$ cat src/rtl/hex_7seg_scan_driver.sv
// Time-multiplexed N-digit hex 7-segment driver with double-buffered display value.
// Optional leading-zero blanking: define HEX_7SEG_LEADING_ZERO_BLANK_EN.
module hex_7seg_scan_driver #(
   parameter int unsigned NUM_DIGITS  = 4,
   parameter int unsigned REFRESH_DIV = 1000
) (
   input  logic                    clk,
   input  logic                    reset_n,
   input  logic                    enable,
   input  logic                    load,
   input  logic [4*NUM_DIGITS-1:0] value,
   input  logic [NUM_DIGITS-1:0]   dots,
   output logic [6:0]              seg,
   output logic                    dot,
   output logic [NUM_DIGITS-1:0]   digit_sel,
   output logic                    frame_done
);

   localparam int unsigned IW = (NUM_DIGITS > 1) ? $clog2(NUM_DIGITS) : 1;
   localparam int unsigned PW = (REFRESH_DIV > 1) ? $clog2(REFRESH_DIV) : 1;
   localparam logic [IW-1:0] IDX_LAST   = IW'(NUM_DIGITS - 1);
   localparam logic [PW-1:0] PRESC_LAST = PW'(REFRESH_DIV - 1);

   logic [PW-1:0]           presc;
   logic [IW-1:0]           idx;
   logic [4*NUM_DIGITS-1:0] pend_val;
   logic [4*NUM_DIGITS-1:0] act_val;
   logic [NUM_DIGITS-1:0]   pend_dots;
   logic [NUM_DIGITS-1:0]   act_dots;
   logic                    pend_valid;
   logic                    wrap;
   logic                    wrap_q;
   logic [3:0]              nib;
   logic                    nib_dot;
   logic [6:0]              seg_next;

   function automatic logic [6:0] decode(input logic [3:0] h);
      logic [6:0] s;
      case (h)
         4'h0: s = 7'b1111110;
         4'h1: s = 7'b0110000;
         4'h2: s = 7'b1101101;
         4'h3: s = 7'b1111001;
         4'h4: s = 7'b0110011;
         4'h5: s = 7'b1011011;
         4'h6: s = 7'b1011111;
         4'h7: s = 7'b1110000;
         4'h8: s = 7'b1111111;
         4'h9: s = 7'b1111011;
         4'hA: s = 7'b1110111;
         4'hB: s = 7'b0011111;
         4'hC: s = 7'b1001110;
         4'hD: s = 7'b0111101;
         4'hE: s = 7'b1001111;
         default: s = 7'b1000111;
      endcase
      return s;
   endfunction

   // Frame boundary: last prescaler count of the last digit.
   always_comb begin
      wrap = enable && (presc == PRESC_LAST) && (idx == IDX_LAST);
   end

   always_comb begin
      nib     = '0;
      nib_dot = 1'b0;
      for (int unsigned i = 0; i < NUM_DIGITS; i++) begin
         if (idx == IW'(i)) begin
            nib     = act_val[4*i +: 4];
            nib_dot = act_dots[i];
         end
      end
   end

`ifdef HEX_7SEG_LEADING_ZERO_BLANK_EN
   logic blank;

   // Digit i is a leading zero when the value shifted down by i nibbles is zero.
   always_comb begin
      blank = 1'b0;
      for (int unsigned i = 1; i < NUM_DIGITS; i++) begin
         if ((idx == IW'(i)) && ((act_val >> (4*i)) == '0)) blank = 1'b1;
      end
   end

   always_comb begin
      seg_next = blank ? '0 : decode(nib);
   end
`else
   always_comb begin
      seg_next = decode(nib);
   end
`endif

   always_ff @(posedge clk or negedge reset_n) begin
      if (!reset_n) begin
         presc      <= '0;
         idx        <= '0;
         pend_val   <= '0;
         pend_dots  <= '0;
         pend_valid <= 1'b0;
         act_val    <= '0;
         act_dots   <= '0;
         wrap_q     <= 1'b0;
         seg        <= '0;
         dot        <= 1'b0;
         digit_sel  <= '0;
         frame_done <= 1'b0;
      end else begin
         if (!enable) begin
            presc <= '0;
            idx   <= '0;
         end else if (presc == PRESC_LAST) begin
            presc <= '0;
            idx   <= (idx == IDX_LAST) ? '0 : idx + IW'(1);
         end else begin
            presc <= presc + PW'(1);
         end

         // A load on the boundary still refills pending; the transfer takes the old pending data.
         if (wrap && pend_valid) begin
            act_val  <= pend_val;
            act_dots <= pend_dots;
         end
         if (load) begin
            pend_val   <= value;
            pend_dots  <= dots;
            pend_valid <= 1'b1;
         end else if (wrap) begin
            pend_valid <= 1'b0;
         end

         wrap_q <= wrap;
         if (enable) begin
            seg        <= seg_next;
            dot        <= nib_dot;
            digit_sel  <= NUM_DIGITS'(1) << idx;
            frame_done <= wrap_q;
         end else begin
            seg        <= '0;
            dot        <= 1'b0;
            digit_sel  <= '0;
            frame_done <= 1'b0;
         end
      end
   end

endmodule

$ cat config.mk
export PLATFORM = ihp-sg13g2
export DESIGN_NAME = hex_7seg_scan_driver
export DESIGN_NICKNAME = d
export VERILOG_FILES = /design/src/rtl/hex_7seg_scan_driver.sv
export SDC_FILE = /design/constraint.sdc
export NUM_CORES = 1
export LEC_CHECK = 0
export BUFFER_PORTS_ARGS = -buffer_cell sg13g2_buf_4
export CAP_MARGIN = 20
export CORE_MARGIN = 24
export CORE_UTILIZATION = 38
export DETAILED_ROUTE_END_ITERATION = 10
export PLACE_DENSITY = 0.7
export SYNTH_ARGS = -nofsm -noshare
export SYNTH_HDL_FRONTEND = slang
export SYNTH_SLANG_ARGS = --single-unit
$ cat constraint.sdc
create_clock -name clk -period 1.2 [get_ports clk]
set_input_delay 0.06 -clock clk [delete_from_list [all_inputs] [get_ports clk]]
set_output_delay 0.06 -clock clk [all_outputs]
set_load 0.1 [all_outputs]
# [Yosys cells after proc, flatten, opt, wreduce, memory -nomap -nowiden]
# Memory sizes are Yosys's and may differ from the RTL's.
# Index checks and enable logic that the tools add are counted.
[totals] elab_cells=45 romBits=112 inputBits=24 ff_bits=67 output_inout_bits=13 n_memories=1
[classes] reduce_logical=5 n_shift=1 muxes=19 addsub=2 n_eq_ne=5
[mem_list] name="(name not given)" depth=16 width=7 rd=1 rd_clocked_by_memory_dff=0 write_ports=0 line="39" source="case (h)"
[ops] operator="10-bit two-way mux" n=2
[ops] operator="4-bit two-way mux" n=5
[ops] operator="10-bit by 1-bit adder with 10-bit output, second input constant" n=1
[ops] operator="10-bit equality test, second input constant" n=1
[ops] operator="1-bit two-way mux" n=8
[ops] operator="7-bit two-way mux" n=1
[ops] operator="2-bit two-way mux" n=3
[ops] operator="2-bit equality test, second input constant" n=2
[ops] operator="1-bit by 2-bit << shifter with 4-bit output, first input constant" n=1
[ops] operator="1-bit logical AND" n=3
[ops] operator="2-bit by 1-bit adder with 2-bit output, second input constant" n=1
[ops] operator="2-bit by 1-bit equality test with 1-bit output, second input constant" n=1
[ops] operator="2-bit zero test" n=1
[ops] operator="2-bit by 1-bit inequality test with 1-bit output, second input constant" n=1
[ops] operator="2-bit nonzero test" n=1

# [Logic depth before layout (Yosys ltp)]
# Gate-level depths: netlist of the first run.
# An unclocked memory read counts as a cell.
[logic_depth] word_depth=7 depth_mapped=6 ltp_nobuf=4

# [Least setup slack after synthesis of the first run]
# No wires, ideal clock.
[synth_timing] kind="flip-flop to flip-flop" start="register idx[0]" end="register seg[3]" setup_slack_ns=0.115 synth_period_minus_slack_ns=1.085 arrival_ns=0.957 stages_incl_launch_ff=7 setup_ns=0.128 required_ns=1.072 path_buffers=2 cell_sequence="dfrbpq_1 > buf_1 > mux4_1 > buf_1 > nand2b_1 > o21ai_1 > a21oi_1"
[synth_between] elab_chain_cells=7 elab_cells_between_ends=10
[synth_lines] item="start: declaration" line="25" source="logic [IW-1:0] idx;"
[synth_lines] item="start signal: assignment" line="116" source="idx <= (idx == IDX_LAST) ? '0 : idx + IW'(1);"
[synth_lines] item="2-bit zero test" line="69" source="if (idx == IW'(i)) begin"
[synth_lines] item="4-bit two-way mux (3 in a row)" line="69"
[synth_lines] item="4-bit two-way mux (*)" line="69"
[synth_lines] item="memory read 16 x 7 bit (*)"
[synth_lines] item="7-bit two-way mux (*)" line="135" source="if (enable) begin"
[synth_lines] item="end signal: assignment" line="136" source="seg <= seg_next;"
[synth_lines] item="end: declaration" line="13" source="output logic [6:0] seg,"
# Every way passes the cells marked *; elsewhere a longest branch is shown, timed or not.
# A chain may end at the register's enable or synchronous reset.

# [Worst setup path in the final report of the first run]
[layout_timing] start="register presc[8]" end="register act_val[14]"
[layout_between] elab_chain_cells=4
[layout_lines] item="start: declaration" line="24" source="logic [PW-1:0] presc;"
[layout_lines] item="start signal: assignment" line="118" source="presc <= presc + PW'(1);"
[layout_lines] item="10-bit equality test" line="62" source="wrap = enable && (presc == PRESC_LAST) && (idx == IDX_LAST);"
[layout_lines] item="1-bit logical AND (2 in a row)" line="62"
[layout_lines] item="1-bit logical AND" line="122" source="if (wrap && pend_valid) begin"
[layout_lines] item="end signal: assignment" line="123" source="act_val <= pend_val;"
[layout_lines] item="end: declaration" line="27" source="logic [4*NUM_DIGITS-1:0] act_val;"
# Every way passes these cells.

==> results of run 1 <==
-- Yosys cell counts --
cell,n
a21o_1,1
a21oi_1,5
a221oi_1,2
and2_1,5
and3_1,2
and3_2,1
buf_1,6
buf_2,1
buf_4,3
dfrbpq_1,67
inv_1,7
mux2_1,40
mux4_1,5
nand2_1,7
nand2b_1,5
nand3_1,6
nand4_1,2
nor2_1,13
nor2b_1,2
nor3_1,3
nor4_1,1
nor4_2,1
o21ai_1,13
or2_1,2
or3_1,1
xnor2_1,4
xor2_1,6
-- layer usage --
metal | up-vias | track usage (%) | wire (um) | part of all wire [%]
Metal5 | - | 0 | 11 | 0.14
Metal2 | 743 | 10.8 | 4270 | 54
Metal3 | 16 | 7.35 | 3530 | 45
Metal1 | 1023 | - | - | -
Metal4 | 4 | 0 | 52 | 0.66
-- where the power goes --
part | switching, mW | internal, mW
combinational | 0.117 | 0.160
clock | 0.624 | 1.04
sequential | 0.0275 | 3.09
total | 0.768 | 4.28
-- state kept, by name, summed over array words and instances, names as in the netlist --
signal      flops
pend_dots       4
frame_done      1
presc          10
act_val        16
pend_valid      1
pend_val       16
seg             7
act_dots        4
idx             2
dot             1
digit_sel       4
wrap_q          1
-- metrics by stage --
step	util (%)	setup TNS (ps)	total power [mW]	hold WS (ps)	instances
floorplan	-	0	3.24	157	211
global route	51.4	-95.0	5.22	90.8	328
detailed placement	44.3	0	3.36	255	270
finish	51.4	0	5.05	99.6	328
CTS	51.2	0	5.08	78.5	327
global placement	44.3	0	3.35	254	270
-- kinds of logic after synthesis --
kind of cell    Yosys count  share of synthesized area (%)
mux                      45                           17.8
flops                    67                           63.8
xor+xnor                 10                           2.82
simple gates             51                           8.93
compound gates           21                           3.99
buf+inv                  17                           2.61
-- repair_timing --
action                     CTS  global route
pin swaps                    0             3
setup buffers                0             1
hold buffers                27             0
hold endpoints to repair    35             0
gates resized for setup      1             8
setup endpoints to repair    1            19
-- path summary, 6_finish.rpt --
kind / slack [ps] / to / cells after the start
min in group asynchronous: 320 / pend_val[14]$_DFFE_PN0P_ / 2
worst max register to register: 60 / act_val[14]$_DFFE_PN0P_ / 6
worst min-delay path: 100 / pend_val[3]$_DFFE_PN0P_ / 3
worst max-delay path: 60 / act_val[14]$_DFFE_PN0P_ / 6
max in group asynchronous: 450 / pend_val[9]$_DFFE_PN0P_ / 4
worst min register to register: 270 / frame_done$_DFF_PN0_ / 1
-- worst max-delay path: cells and delay by family, from the launching register on --
family | cells | cell delay (ps)
simple gates | 3 | 470
buf+inv | 2 | 230
flops | 1 | 200
mux | 1 | 130
-- final cells by class --
class | instances | area [um^2] | area share (%)
sequential | 67 | 3290 | 48.6
clock inverter | 13 | 70.8 | 1.05
multi-input combinational | 127 | 1730 | 25.5
inverter | 7 | 38.1 | 0.563
timing repair buffer | 97 | 1250 | 18.5
clock buffer | 17 | 392 | 5.79
==> results.md, run 1 <==
- Failing checks: fanout limit
- Total clock sinks: 67
- Yosys top cell area share: between 60% and 70%
- Worst setup SP type: flop
- Largest net degree at the start of global routing: 17
- NumNets Final: between 300 and 400
- Max clock buf depth: 2
- I/O Pins: 37
- Data arrival, critical path: 1350 ps
- Hpwl dp: about 5700 um
- Run status: complete, but fails checks
- CP Cell Sequence: nand4_1 -> nor4_2 -> nand3_1 -> buf_4 -> buf_4 -> mux2_1
- Mapped cell area: ~5100 um^2
- GRT Util Overall: between 4 and 5%
- Root buffer cell: buf_4
- Vias: between 1.5k and 2k
- Starting Density: a little under 40%
- WL/cell: 24.0 um
- Crit-path slowest cell: dfrbpq_2
- # rows: 30
- Placement Cell Area: around 5800 um^2
- CTS tree: done
- Clock Pin Slew Worst Setup and Hold Paths: around 30 ps
- Synth Area per Inst: 24.4 um^2
- Initial antenna violation count: 0
- Maximum fanout along the worst path: 7
- H-tree levels: 4
- Headroom to the max-slew limit: 90.7%
- Count of final setup violators: 0
- Hold WC Path Type: in2reg
- Most frequent cells in the layout: 62 x dfrbpq_1, 40 x mux2_1, 39 x buf_4, 27 x dlygate4sd3_1, 26 x buf_1
- Synth cell types: 27
- Skew-Pair Late Insertion Delay: approximately 330 ps
- Die height: 164 um
- Ranking of synthesized cells by area: dfrbpq_1 64%, mux2_1 14%, mux4_1 3.7%, o21ai_1 2.3%, nor2_1 1.8%
- Share of cells above drive strength 1: about 21%
- Worst vdd ir: slightly above 6 mV
- Hold path start: load
- Final Hold Fails: 0
- Die Footprint: between 20000 and 30000 um^2
- CTS buffer count: 17
- Antenna Cells: 0
- Cell mode on critical path: buf_4
- Fmax: 879 MHz
- Synth Net Count: 235
- Max-fanout violation count: 1
- Fin Clk Skew: between 3 and 4 ps
- Die width: about 160 um
- Well tap count: 0
- Synth area leader: dfrbpq_1
- Vias in the first global route: around 2k
- PnR worst setup slack: roughly 63 ps
- First-pass GRT wire length: 12900 um
- CP Launch Point: presc[8]$_DFF_PN0_
- Worst Tran Pin Value: ~230 ps
- Detailed Route WL: just under 8000 um
- DRC viols: 0
- Area Overhead vs Synth: 31.6%
- Crit end category: flop
- Layout fillers: approximately 690
- Post-place setup slack: about 7.8 ps
- Routed Antenna Nets: 0
- PD cells: 746 nW/um^2
- YS warnings: 1
- Vias per Instance: 5.45
- Pre-antenna DRT Iters: 4
- Min Tclk post-route: around 1100 ps
- Initial DRC count: 95
- Register bit total from synthesis: 67
- CP required: approximately 1400 ps
- CORE AREA: ~13000 um^2
- Fin crit share: 94.8%
- Most common cell after layout, fill and taps aside: dfrbpq_1
- Global route overflow: 0
- Final max-slew violation count: 0
- Post-Syn Instances: around 210
- LEAKAGE: 457 nW
- Worst R2R Start: presc[8]$_DFF_PN0_
- Max stage delay on crit path: 200 ps
- Max_cap viols: 0
- Final instance area: 6770 um^2
- WS Path Type: reg2reg
- PortBufs: 36
- Post-synthesis sequential area ratio: a little under two thirds
- Routability congestion estimate: around 0.48
Note: power is estimated with default switching activity, not from simulation.
==> inputs of run 2 (changes only) <==
BUFFER_PORTS_ARGS = -buffer_cell sg13g2_buf_2   (was -buffer_cell sg13g2_buf_4)
CORE_UTILIZATION = 35   (was 38)
GPL_TIMING_DRIVEN = 0   (was default)
PLACE_DENSITY = 0.66   (was 0.7)
==> run 2 against run 1 <==
Net effect:
- the run still ends with fanout limit unresolved
- wire length is 6.8% higher
- final cell count is 3.0% higher
- worst hold slack worse by 34 ps
- first-iteration DRC count is 35% lower
- critical path depth is 2 higher
- utilization is 3.9 points lower
- cell area is 0.48% lower
- clock power hardly changed
- setup slack worse by 60 ps
- via count is 4.0% higher
- register-to-register slack worse by 60 ps
- maximum frequency is 5.0% lower
- critical path type unchanged
- highest routed layer is now Metal4
==> results.md, run 2 (synthesized netlist as in run 1, its figures left out) <==
- Initial antenna violation count: 0 (unchanged)
- Die height: 169 um (+3.0%)
- # rows: 31 (+3.3%)
- Fin crit share: 99.8% (+5.0 points)
- Final max-slew violation count: 0 (unchanged)
- Worst Tran Pin Value: 268 ps (+33.6 ps)
- WS Path Type: reg2reg
- Biggest regs: act_val (16), pend_val (16), presc (10)
- DRC viols: 0 (unchanged)
- Die width: 169 um (+3.0%)
- Die Footprint: 28600 um^2 (+6.0%)
- Data arrival, critical path: 1410 ps (+60 ps)
- Well tap count: 0 (unchanged)
- Most common cell after layout, fill and taps aside: dfrbpq_1
- Maximum fanout along the worst path: 8 (+1)
- Worst vdd ir: 8.38 mV (+35%)
- First-pass GRT wire length: 13300 um (+3.1%)
- Total clock sinks: 67 (unchanged)
- CORE AREA: 14200 um^2 (+7.6%)
- CTS buffer count: 17 (unchanged)
- I/O Pins: 37 (unchanged)
- Vias per Instance: 5.49 (+0.90%)
- Initial DRC count: 62 (-35%)
- Skew-Pair Late Insertion Delay: 330 ps (about the same)
- Pre-antenna DRT Iters: 4 (unchanged)
- Routed Antenna Nets: 0 (unchanged)
- Headroom to the max-slew limit: 89.3% (-1.3 points)
- Root buffer cell: buf_4
- RSZ-0062 raised after global routing: yes
- Failing checks: fanout limit
- PortBufs: 36 (unchanged)
- Max_cap viols: 0 (unchanged)
- Worst hold margin: 65.3 ps (-34.2 ps)
- Share of cells above drive strength 1: 22.8% (+2.0 points)
- Crit end category: flop
- H-tree levels: 4 (unchanged)
- Starting Density: 36.3% (-2.8 points)
- Placed cell count: 268 (-0.74%)
- Non-filler cells, final: 338 (+3.0%)
- CTS tree: done
- Vias in the first global route: 2002 (+0.050%)
- Fmax: 835 MHz (-5.0%)
- Detailed Route WL: 8400 um (+6.8%)
- Vias: 1857 (+4.0%)
- Hpwl dp: 5940 um (+4.9%)
- Count of final setup violators: 0 (unchanged)
- Max clock buf depth: 2 (unchanged)
- WL/cell: 24.9 um (+3.6%)
- Final Hold Fails: 0 (unchanged)
- GRT Util Overall: 4.23% (-0.21 points)
- Area Overhead vs Synth: 31.0%
- Worst setup SP type: flop
- Antenna Cells: 0 (unchanged)
- Fin Clk Skew: 4.38 ps (+0.987 ps)
- Routability congestion estimate: 0.486 (+1.5%)
- Most frequent cells in the layout: 60 x dfrbpq_1, 40 x mux2_1, 38 x buf_2, 36 x buf_1, 22 x dlygate4sd3_1
- PD cells: 744 nW/um^2 (-0.33%)
- Max-fanout violation count: 1 (unchanged)
- NumNets Final: 351 (+2.9%)
- Run status: complete, but fails checks
- Clock Pin Slew Worst Setup and Hold Paths: 30 ps (about the same)
- Min Tclk post-route: 1200 ps (+59.8 ps)
- Global route overflow: 0 (unchanged)
- Largest net degree at the start of global routing: 17 (unchanged)
- CP required: 1410 ps (about the same)
- Hold WC Path Type: in2async
- LEAKAGE: 517 nW (+13%)
-- run 2: what timing repair did --
item	in CTS	in global routing
hold endpoints to repair	23	0
pin swaps	3	5
cloned	0	0
endpoints found under the setup margin	27	27
resized for setup	21	10
setup buffers	9	9
hold buffers	22	0
-- run 2: cell type report --
type / count / area [um^2]
Timing Repair Buffer: 97 / 1080
Clock buffer: 17 / 392
Multi-Input combinational cell: 127 / 1740
Fill cell: 779 / 7440
Buffer: 10 / 122
Sequential cell: 67 / 3290
Clock inverter: 13 / 70.8
Inverter: 7 / 38.1
-- run 2: path summary, 6_finish.rpt --
check | startpoint | to | slack, ps | cells past startpoint
hold reg to reg | wrap_q$_DFF_PN0_ | frame_done$_DFF_PN0_ | 260 | 1
setup reg to reg | idx[0]$_DFFE_PN0P_ | seg[3]$_DFF_PN0_ | 3 | 8
max in group asynchronous | reset_n | act_val[1]$_DFFE_PN0P_ | 770 | 3
hold / removal | reset_n | presc[2]$_DFF_PN0_ | 70 | 2
min in group clk | load | pend_dots[2]$_DFFE_PN0P_ | 70 | 3
setup / recovery | idx[0]$_DFFE_PN0P_ | seg[3]$_DFF_PN0_ | 3 | 8
-- run 2: critical path, cell delays in order, from the launching register on --
cell,delay (ps)
dfrbpq_2,210
buf_8,80
buf_4,100
mux4_1,140
buf_1,100
buf_4,100
nand2b_1,110
o21ai_1,140
a21oi_1,90
-- run 2: stage by stage --
step	power, mW	utilization, %	area [um^2]	TNS (ps)	setup slack, ps
floorplan	3.24	-	5140	0	115
global placement	3.32	38.6	5470	-821	-45.7
detailed placement	3.33	39.7	5620	-5380	-287
CTS	5.06	46.5	6590	0	0.450
global route	5.19	47.5	6740	-995	-59.2
finish	5.01	47.5	6740	0	2.84
-- run 2: report_power, final --
group	switching, mW	internal (mW)	total, mW
combinational	0.115	0.120	0.235
sequential	0.0284	3.09	3.12
clock	0.623	1.03	1.66
total	0.767	4.24	5.01
-- run 2: routing by layer --
metal	share of wire (%)	global-route usage, %	wire [um]	up-vias
Metal1	-	-	-	1050
Metal2	55	10.4	4650	791
Metal3	44	6.86	3710	16
Metal5	0	0	0	-
Metal4	0.56	0	47	0
==> inputs of run 3 (changes only) <==
BUFFER_PORTS_ARGS = -buffer_cell sg13g2_buf_1   (was -buffer_cell sg13g2_buf_2)
==> run 3 against run 2 <==
Net effect:
- maximum frequency grew 1.4%
- global-route usage shrank 0.052 points
- the flow still finishes with violations (fanout limit)
- via count shrank 0.11%
- critical path type unchanged
- clock power is essentially flat
==> results.md, run 3 (synthesized netlist as in run 1, its figures left out) <==
- CP required: 1400 ps (about the same)
- Vias: 1855 (-0.11%)
- Worst reg2reg path depth: 6 (-2)
- Most frequent cells in the layout: 68 x buf_1, 59 x dfrbpq_1, 40 x mux2_1, 22 x dlygate4sd3_1
- WL/cell: 25.4 um (+2.0%)
- Root buffer cell: buf_4
- Data arrival, critical path: 1380 ps (-30 ps)
- Max-fanout violation count: 1 (unchanged)
- PortBufs: 36 (unchanged)
- Max clock buf depth: 2 (unchanged)
- Routability congestion estimate: 0.486 (unchanged)
- Count of final setup violators: 0 (unchanged)
- Worst reg2reg endpoint: act_val[13]$_DFFE_PN0P_
- Crit-path slowest cell: dfrbpq_2
- Clock power share: 33.2% (about the same)
- Well tap count: 0 (unchanged)
- Clock Pin Slew Worst Setup and Hold Paths: 30 ps (about the same)
- Hold WC Path Type: in2reg
- Internal Power: 4.23 mW (-0.21%)
- Crit end category: flop
- Flop pwr share: 62.3% (about the same)
- DRC viols: 0 (unchanged)
- WS Path Type: reg2reg
- LEAKAGE: 519 nW (+0.34%)
- Vias in the first global route: 1963 (-1.9%)
- Fin crit share: 98.4% (-1.4 points)
- Final instance area: 6670 um^2 (-1.0%)
- Worst Tran Pin Value: 428 ps (+160 ps)
- # rows: 31 (unchanged)
- I/O Pins: 37 (unchanged)
- Sw Ratio: 15.4% (+0.062 points)
- Min Tclk post-route: 1180 ps (-16.9 ps)
- Antenna Cells: 0 (unchanged)
- Worst setup path end: act_val[13]$_DFFE_PN0P_
- Final max-slew violation count: 0 (unchanged)
- PnR worst setup slack: 19.7 ps (+16.9 ps)
- Die height: 169 um (unchanged)
- Most common cell after layout, fill and taps aside: buf_1
- PD cells: 750 nW/um^2 (+0.90%)
- H-tree levels: 4 (unchanged)
- Post-place setup slack: -277 ps (+9.61 ps)
- Max stage delay on crit path: 190 ps (-20 ps)
- Fin Clk Skew: 4.19 ps (-0.192 ps)
- CORE AREA: 14200 um^2 (unchanged)
- RSZ-0062 raised after global routing: yes
- Final Hold Fails: 0 (unchanged)
- Skew-Pair Late Insertion Delay: 330 ps (about the same)
- Logic pwr share: 4.6% (about the same)
- Die width: 169 um (unchanged)
- Placed cell count: 268 (unchanged)
- CTS tree: done
- Non-filler cells, final: 335 (-0.89%)
- Area of the multi-input gates: 1730 um^2 (-0.42%)
- Reg2Reg Setup Slack: 20 ps (+20 ps)
- Vias per Instance: 5.54 (+0.79%)
- CP Cell Sequence: nand4_1 -> nor4_2 -> nand3_1 -> buf_4 -> buf_16 -> mux2_1
- Global route overflow: 0 (unchanged)
- Area Overhead vs Synth: 29.6%
- Worst R2R Start: presc[7]$_DFF_PN0_
- Layout fillers: 787 (+1.0%)
- Routed Antenna Nets: 0 (unchanged)
- Run status: complete, but fails checks
- Share of cells above drive strength 1: 12.5% (-10 points)
- Biggest regs: act_val (16), pend_val (16), presc (10)
- NumNets Final: 348 (-0.85%)
- Headroom to the max-slew limit: 82.9% (-6.4 points)
- FF+latch area: 3300 um^2 (about the same)
- Worst vdd ir: 5.75 mV (-31%)
- GRT Util Overall: 4.18% (-0.052 points)
- Detailed Route WL: 8500 um (+1.1%)
- Net Sw Power: 769 uW (+0.27%)
- Worst setup SP type: flop
- Design Power: 5.00 mW (-0.14%)
- Placement Cell Area: 5560 um^2 (-1.2%)
- Pre-antenna DRT Iters: 4 (unchanged)
- Initial DRC count: 84 (+35%)
- CP Launch Point: presc[7]$_DFF_PN0_
- Post-layout util: 47.0% (-0.49 points)
- Maximum fanout along the worst path: 8 (unchanged)
- Max_cap viols: 0 (unchanged)
- Hpwl dp: 6060 um (+2.1%)
- CTS buffer count: 17 (unchanged)
- First-pass GRT wire length: 13100 um (-1.4%)
- Largest net degree at the start of global routing: 17 (unchanged)
- Total clock sinks: 67 (unchanged)
- Fmax: 847 MHz (+1.4%)
- Initial antenna violation count: 0 (unchanged)
- Die Footprint: 28600 um^2 (unchanged)
- Failing checks: fanout limit
- Starting Density: 36.3% (unchanged)
run 3: cell types whose count changed in the layout (fill, tap and decap cells not counted), sizes merged:
cell / change
buf: -3
run 3: power by group through the flow:
stage,registers (mW),clock network [mW],logic [mW]
6_report,3.12,1.66,0.228
5_1_grt,3.12,1.79,0.249
4_1_cts,3.12,1.69,0.227
3_5_place_dp,3.14,0,0.182
3_3_place_gp,3.15,0,0.165
2_1_floorplan,3.17,0,0.0656
run 3: timing repair:
item,CTS,global route
endpoints found under the setup margin,27,27
hold buffers,22,0
endpoints found under the hold margin,22,0
setup buffers,10,6
gates resized for setup,24,7
pin swaps,3,8
run 3: layer usage:
layer   track usage (%)  up-vias  wire length (um)
Metal1                -     1040                 -
Metal2             10.4      786              4630
Metal3             6.73       29              3710
Metal4                0        0               157
Metal5                0        -                 0
run 3: area by class of cell:
| class | instances | area share (%) |
|---|---|---|
| flip-flops and latches | 67 | 49.5 |
| multi-input cells | 127 | 26.0 |
| repair buffers | 95 | 15.4 |
| clock buffers | 17 | 5.88 |
| plain buffers | 9 | 1.71 |
| clock inverters | 13 | 1.06 |
| inverters | 7 | 0.572 |
run 3: worst min-delay path by stage:
stage,end,depth (start not counted),from
finish,pend_val[7]$_DFFE_PN0P_,3,load
global route,pend_val[7]$_DFFE_PN0P_,3,load
CTS,pend_dots[2]$_DFFE_PN0P_,3,load
detailed placement,pend_val[2]$_DFFE_PN0P_,2,value[2]
global placement,pend_val[0]$_DFFE_PN0P_,2,value[0]
floorplan,act_dots[0]$_DFFE_PN0P_,0,reset_n
run 3: critical path: cells and delay by family (launching register included):
kind | cells | cell delay [ps]
AND/OR/NAND/NOR | 3 | 520
buffers and inverters | 2 | 210
flip-flops | 1 | 190
multiplexers | 1 | 140
run 3: stage by stage:
step	hold WS (ps)	setup TNS (ps)
after floorplan	157	0
after global placement	247	-44400
after detailed placement	249	-5090
after CTS	93.0	-151
after global routing	91.8	-1130
final	104	0
